[config.mk]
export PLATFORM = ihp-sg13g2
export DESIGN_NAME = data_transfer_mem
export DESIGN_NICKNAME = d
export VERILOG_FILES = /design/src/rtl/data_transfer_pkg.sv /design/src/rtl/data_transfer_byte_ram.sv /design/src/rtl/data_transfer_mem.sv
export SDC_FILE = /design/constraint.sdc
export NUM_CORES = 2
export LEC_CHECK = 0
export BUFFER_PORTS_ARGS = -buffer_cell sg13g2_buf_2
export CORE_MARGIN = 35
export CORE_UTILIZATION = 45
export CTS_CLUSTER_DIAMETER = 30
export CTS_CLUSTER_SIZE = 7
export DETAILED_ROUTE_END_ITERATION = 12
export GPL_TIMING_DRIVEN = 0
export REMOVE_ABC_BUFFERS = 1
export SYNTH_ARGS = -nofsm -noshare
export SYNTH_HDL_FRONTEND = slang
export SYNTH_SLANG_ARGS = --single-unit
[constraint.sdc]
create_clock -name clock -period 5.8 [get_ports clock]
set_input_delay 0.29 -clock clock [delete_from_list [all_inputs] [get_ports clock]]
set_output_delay 0.29 -clock clock [all_outputs]
set_load 0.02 [all_outputs]
[src/rtl/data_transfer_pkg.sv]
// Shared types and constants for the D-format data transfer memory.
package data_transfer_pkg;

  typedef enum logic [1:0] {
    IDLE   = 2'd0,
    ACCESS = 2'd1,
    RESP   = 2'd2
  } state_t;

  localparam int DWORD_BYTES = 8;

  // 11-bit D-format opcodes.
  localparam logic [10:0] OP_STUR  = 11'b11111000000;
  localparam logic [10:0] OP_LDUR  = 11'b11111000010;
  localparam logic [10:0] OP_STURB = 11'b00111000000;
  localparam logic [10:0] OP_LDURB = 11'b00111000010;

endpackage

[src/rtl/data_transfer_byte_ram.sv]
// Single-port byte RAM: synchronous write, asynchronous read, contents not reset.
module data_transfer_byte_ram #(
  parameter int ADDR_W = 8
) (
  input  logic              clock,
  input  logic              i_we,
  input  logic [ADDR_W-1:0] i_addr,
  input  logic [7:0]        i_wdata,
  output logic [7:0]        o_rdata
);

  logic [7:0] r_mem [2**ADDR_W];

  // Byte write on the rising edge when enabled.
  always_ff @(posedge clock) begin
    if (i_we) r_mem[i_addr] <= i_wdata;
  end

  assign o_rdata = r_mem[i_addr];

endmodule

[src/rtl/data_transfer_mem.sv]
// Byte-serial data memory responder for LDUR/STUR/LDURB/STURB.
// Optional feature macro: DATA_TRANSFER_BYTE_OPS_EN (byte ops honoured when
// defined; otherwise every request is handled as a doubleword).
//
// state  | meaning
// IDLE   | ready for a request
// ACCESS | one byte per edge at addr+cnt
// RESP   | response held until consumed
module data_transfer_mem
  import data_transfer_pkg::*;
#(
  parameter int ADDR_W = 8
) (
  input  logic        clock,
  input  logic        reset,
  input  logic        req_valid,
  output logic        req_ready,
  input  logic        req_write,
  input  logic        req_byte,
  input  logic [63:0] req_addr,
  input  logic [63:0] req_wdata,
  output logic        rsp_valid,
  input  logic        rsp_ready,
  output logic [63:0] rsp_rdata,
  output logic        rsp_err
);

  state_t            r_state, w_state_nxt;
  logic [2:0]        r_cnt;
  logic              r_write;
  logic              r_byte;
  logic              r_err;
  logic [ADDR_W-1:0] r_addr;
  logic [63:0]       r_wdata;
  logic [63:0]       r_rdata;

  logic              w_req_byte;
  logic              w_accept;
  logic              w_bad;
  logic              w_last;
  logic              w_we;
  logic [ADDR_W-1:0] w_mem_addr;
  logic [7:0]        w_mem_wdata;
  logic [7:0]        w_mem_rdata;

`ifdef DATA_TRANSFER_BYTE_OPS_EN
  assign w_req_byte = req_byte;
`else
  // Port kept for interface compatibility; every request is a doubleword.
  assign w_req_byte = req_byte & 1'b0;
`endif

  assign w_accept = (r_state == IDLE) && req_valid;
  // Misaligned doubleword or any address bit above the memory range.
  assign w_bad    = (!w_req_byte && (req_addr[2:0] != 3'd0)) ||
                    ((req_addr >> ADDR_W) != 64'd0);
  assign w_last   = r_byte ? (r_cnt == 3'd0) : (r_cnt == 3'(DWORD_BYTES - 1));

  assign w_mem_addr  = r_addr + ADDR_W'(r_cnt);
  assign w_mem_wdata = r_wdata[{r_cnt, 3'b000} +: 8];
  assign w_we        = (r_state == ACCESS) && r_write;

  assign req_ready = (r_state == IDLE);
  assign rsp_valid = (r_state == RESP);
  assign rsp_rdata = (r_state == RESP) ? r_rdata : 64'd0;
  assign rsp_err   = (r_state == RESP) && r_err;

  data_transfer_byte_ram #(.ADDR_W(ADDR_W)) u_ram (
    .clock   (clock),
    .i_we    (w_we),
    .i_addr  (w_mem_addr),
    .i_wdata (w_mem_wdata),
    .o_rdata (w_mem_rdata)
  );

  // Next-state selection.
  always_comb begin
    w_state_nxt = r_state;
    case (r_state)
      IDLE:    if (req_valid) w_state_nxt = w_bad ? RESP : ACCESS;
      ACCESS:  if (w_last) w_state_nxt = RESP;
      RESP:    if (rsp_ready) w_state_nxt = IDLE;
      default: w_state_nxt = IDLE;
    endcase
  end

  // State register, request latch, byte counter and load accumulator.
  always_ff @(posedge clock or posedge reset) begin
    if (reset) begin
      r_state <= IDLE;
      r_cnt   <= 3'd0;
      r_write <= 1'b0;
      r_byte  <= 1'b0;
      r_err   <= 1'b0;
      r_addr  <= '0;
      r_wdata <= 64'd0;
      r_rdata <= 64'd0;
    end else begin
      r_state <= w_state_nxt;
      if (w_accept) begin
        r_write <= req_write;
        r_byte  <= w_req_byte;
        r_addr  <= req_addr[ADDR_W-1:0];
        r_wdata <= req_wdata;
        r_rdata <= 64'd0;
        r_err   <= w_bad;
        r_cnt   <= 3'd0;
      end else if (r_state == ACCESS) begin
        if (!r_write) r_rdata[{r_cnt, 3'b000} +: 8] <= w_mem_rdata;
        r_cnt <= w_last ? 3'd0 : r_cnt + 3'd1;
      end
    end
  end

endmodule

==> Flow_metrics.wiki <==
{| class="wikitable"
! Metric !! Value
|-
| Post-synthesis instance total || 11200
|-
| Number of max-fanout violations in the final report || 1
|-
| Leading post-synthesis cells by instance count || 2191 x sg13g2_dfrbpq_1, 1925 x sg13g2_nand2_1, 1498 x sg13g2_o21ai_1
|-
| WP buf/inv || 14
|-
| Worst hold path type || in2reg
|-
| Largest area contributor in the netlist || sg13g2_dfrbpq_1
|-
| Final-report max-slew violation count || 0
|-
| Post-route ant nets || 0
|-
| Setup TNS Final || 0 ps
|-
| Fraction of final layout cells sized beyond drive strength 1 || 0.0876
|-
| Lkg Pwr || around 14000 nW
|-
| Final Hold Slack || approximately 150 ps
|-
| Worst reg-to-reg path cell count || 23
|-
| Tightest Pin Transition || 1260 ps
|-
| Fmax achieved || about 0.18 GHz
|-
| Metal4 wire length || 49.3 mm
|-
| DPL Wire Length || around 420 mm
|-
| Area added between synthesis and finish || 25.9%
|-
| H-tree levels || 7
|-
| Clock tree skew after final layout || between 10 and 15 ps
|-
| Max transition margin || 0.497
|-
| Final hold violation count || 0
|-
| Core ar. || about 430000 µm²
|-
| Final wirelength || approximately 550 mm
|-
| Shortest clock period the worst path allows after layout || 5640 ps
|-
| Maximum number of pins on one net before global-route repair || 17
|-
| Die extent in y || 731 µm
|-
| Die span in x || 731 µm
|-
| Power density relative to cell area || between 200 and 250 nW/µm²
|-
| Instance area at placement || approximately 210000 µm²
|-
| Worst hold path cell count || 5
|-
| GR Overflow Total || 0
|-
| Clock Tree Buf Depth || 4
|-
| Most instantiated library cell after synthesis || sg13g2_dfrbpq_1
|-
| Clock tree from TritonCTS || done
|-
| Max-cap viol count || 0
|-
| Final routed wire length divided by cell count || 36.9 µm
|-
| Maximum net fanout on the critical path || 8
|-
| Proportion of power drawn by combinational gates || 0.101
|-
| Row cnt || 174
|-
| First-pass GRT wire length || about 780 mm
|-
| Critical path's slowest cell || sg13g2_buf_1
|-
| Critical path required time || just over 6000 ps
|-
| Status || finished with violations
|-
| Flop pwr share || 0.381
|-
| Synthesized area per cell || approximately 18 µm²
|-
| Fraction of the yosys area taken by sequential cells || 0.546
|-
| Capturing element type of the critical path || flip-flop
|-
| Slowest cell delay on critical path || roughly 380 ps
|-
| Nets || 14700
|-
| Gr usage total || 0.128
|-
| Setup repair after global routing missed its margin || no
|-
| Switching share of power || 0.213
|-
| Wire length on Metal2 || 251 mm
|-
| Worst-case vdd ir drop || 6.86 mV
|-
| Type of origin of the critical path || flip-flop
|-
| DRC Markers || 0
|-
| Setup ws final || 163 ps
|-
| Post-synth top flop || sg13g2_dfrbpq_1
|-
| CTS sink cnt || around 2200
|-
| Clock network fraction of total power || 0.518
|-
| Length of routed Metal3 wiring || 249 mm
|-
| Final weighted congestion of routability-driven global placement || 0.548
|-
| Violated checks || fanout limit
|-
| Placement Setup Slack || -1150 ps
|-
| Count of pins on the block boundary || roughly 200
|-
| Fin area || 248000 µm²
|-
| Cell Int Power || 42.7 mW
|-
| Final cycle utilization of the critical path || 0.972
|-
| Clock latency of the later-clocked register in the worst-skew pair || 500 ps
|-
| Share of Yosys cell area claimed by the top area cell type || 0.546
|-
| Final number of setup-violating endpoints || 0
|-
| Initial core utilization || 0.452
|-
| Die area || 535000 µm²
|-
| Data arrival time of the critical path || 5990 ps
|-
| DRT Pass-1 Iters || 5
|-
| Synth Cell Area || 197000 µm²
|-
| Final design utilization || 0.570
|-
| Number of global-route vias before repair || 91600
|-
| Number of gates on the worst path with buffers counted || 23
|-
| Clock Pin Slew Worst Setup and Hold Paths || 20 ps
|-
| Startpoint-to-endpoint class of the critical path || reg2reg
|-
| Number of buffers inserted during clock tree synthesis || between 700 and 800
|-
| Number of antenna violations at the first check in global routing || 12
|-
| Cells along the critical path || buf_1, buf_1, and2_2, buf_2, buf_1, a221oi_1, buf_8, nor2_2, nor2_2, buf_1, buf_1, buf_1, buf_2, nand2_1, buf_1, buf_1, nor2_2, buf_2, nand2_1, buf_1, buf_1, nand2_1, o21ai_1
|-
| Number of synthesized register bits || 2191
|-
| 1st-iter DRT viols || ~8100
|-
| Tap cells || 0
|-
| Main area contributors after synthesis || sg13g2_dfrbpq_1 55%, sg13g2_nand2_1 7.1%, sg13g2_o21ai_1 6.9%, sg13g2_a21oi_1 6.0%, sg13g2_nor2_1 4.7%
|-
| Drt via density || ~6.4
|-
| Port Buffer Count || 199
|-
| Dominant cell type by count on the critical path || sg13g2_buf_1
|-
| Count of synthesis-stage warnings from yosys || 1
|-
| Synth unique cells || 41
|-
| NetSw || 11.6 mW
|-
| Root Buffer || sg13g2_buf_16
|-
| DR vias || 96200
|-
| Kind of cell adding the most delay to the critical path || buffers and inverters
|}
-- logic make-up after synthesis --
| family | synth area share |
|---|---|
| AND/OR/NAND/NOR | 0.159 |
| AO/OA/AOI/OAI | 0.156 |
| flip-flops | 0.546 |
| buffers and inverters | 0.0950 |
| multiplexers | 0.0437 |
| XOR/XNOR | 0.000517 |
| other | 0.0000369 |
-- worst register-to-register path: cells and delay by family (launching register included) --
| family | cells | stage delay, ps |
|---|---|---|
| compound gates | 2 | 340 |
| buf+inv | 14 | 3920 |
| flops | 1 | 210 |
| simple gates | 7 | 1040 |
-- power by group through the flow --
| stage | clock network (mW) | registers [mW] | logic (mW) |
|---|---|---|---|
| floorplan | 0 | 20.8 | 4.16 |
| global placement | 0 | 20.8 | 7.52 |
| detailed placement | 0 | 20.8 | 5.20 |
| CTS | 28.0 | 20.7 | 5.32 |
| global route | 28.8 | 20.7 | 5.80 |
| finish | 28.1 | 20.7 | 5.47 |
-- metrics by stage --
stage,std cells,power [mW]
floorplan,12000,25.0
global placement,12200,28.4
detailed placement,13800,26.0
CTS,15000,54.0
global route,15000,55.3
finish,15000,54.3
-- cells in the final DEF, fill, tap and decap left out, types with 29 or more instances in the layout --
cell type / instances
sg13g2_a21oi_1: 1311
sg13g2_a221oi_1: 214
sg13g2_a22oi_1: 178
sg13g2_and2_1: 77
sg13g2_buf_1: 1590
sg13g2_buf_16: 787
sg13g2_buf_2: 220
sg13g2_buf_8: 79
sg13g2_dfrbpq_1: 2191
sg13g2_dlygate4sd3_1: 74
sg13g2_inv_1: 167
sg13g2_inv_2: 141
sg13g2_inv_4: 36
sg13g2_mux2_1: 352
sg13g2_mux4_1: 58
sg13g2_nand2_1: 1924
sg13g2_nand2b_1: 141
sg13g2_nand3_1: 289
sg13g2_nand4_1: 81
sg13g2_nor2_1: 1274
sg13g2_nor3_1: 98
sg13g2_nor4_1: 35
sg13g2_o21ai_1: 1498
sg13g2_or2_1: 29
sg13g2_tiehi: 2048
-- sequential cells by signal (all words and copies together), names as in the netlist --
signal       count
r_addr           8
r_cnt            3
r_err            1
r_rdata         64
r_state          2
r_wdata         64
r_write          1
u_ram.r_mem   2048
-- metal layers --
layer | part of all wire | global-route usage
Metal5 | 0.0083 | 0.00198
Metal4 | 0.089 | 0.0163
Metal3 | 0.45 | 0.210
Metal2 | 0.45 | 0.292
-- path summary, 6_finish.rpt --
check                                           endpoint  slack [ps]                     startpoint
max                         u_ram.r_mem[43][0]$_DFFE_PP_         160           r_cnt[0]$_DFFE_PP0P_
min                               r_state[1]$_DFFE_PP0P_         150                      req_valid
max reg2reg                 u_ram.r_mem[43][0]$_DFFE_PP_         160           r_cnt[0]$_DFFE_PP0P_
min reg2reg                u_ram.r_mem[206][6]$_DFFE_PP_         280  u_ram.r_mem[206][6]$_DFFE_PP_
max in group asynchronous        r_wdata[13]$_DFFE_PP0P_        4160                          reset
min in group asynchronous          r_addr[4]$_DFFE_PP0P_         360                          reset
-- area by class of cell --
cell class	instances	area, µm²
multi-input combinational	7670	70700
clock inverter	301	2090
timing repair buffer	1895	15000
fill	22200	187000
tie	2048	14900
sequential	2191	107000
clock buffer	860	37400
inverter	43	234
antenna	5	27.2
-- repair_timing --
| action | in CTS | in global routing |
|---|---|---|
| gates resized for setup | 25 | 10 |
| hold buffers | 74 | 0 |
| pin swaps | 7 | 6 |
| endpoints found under the hold margin | 74 | 0 |
| endpoints found under the setup margin | 972 | 525 |
| setup buffers | 14 | 1 |
Power figures use the tool's default switching activity.
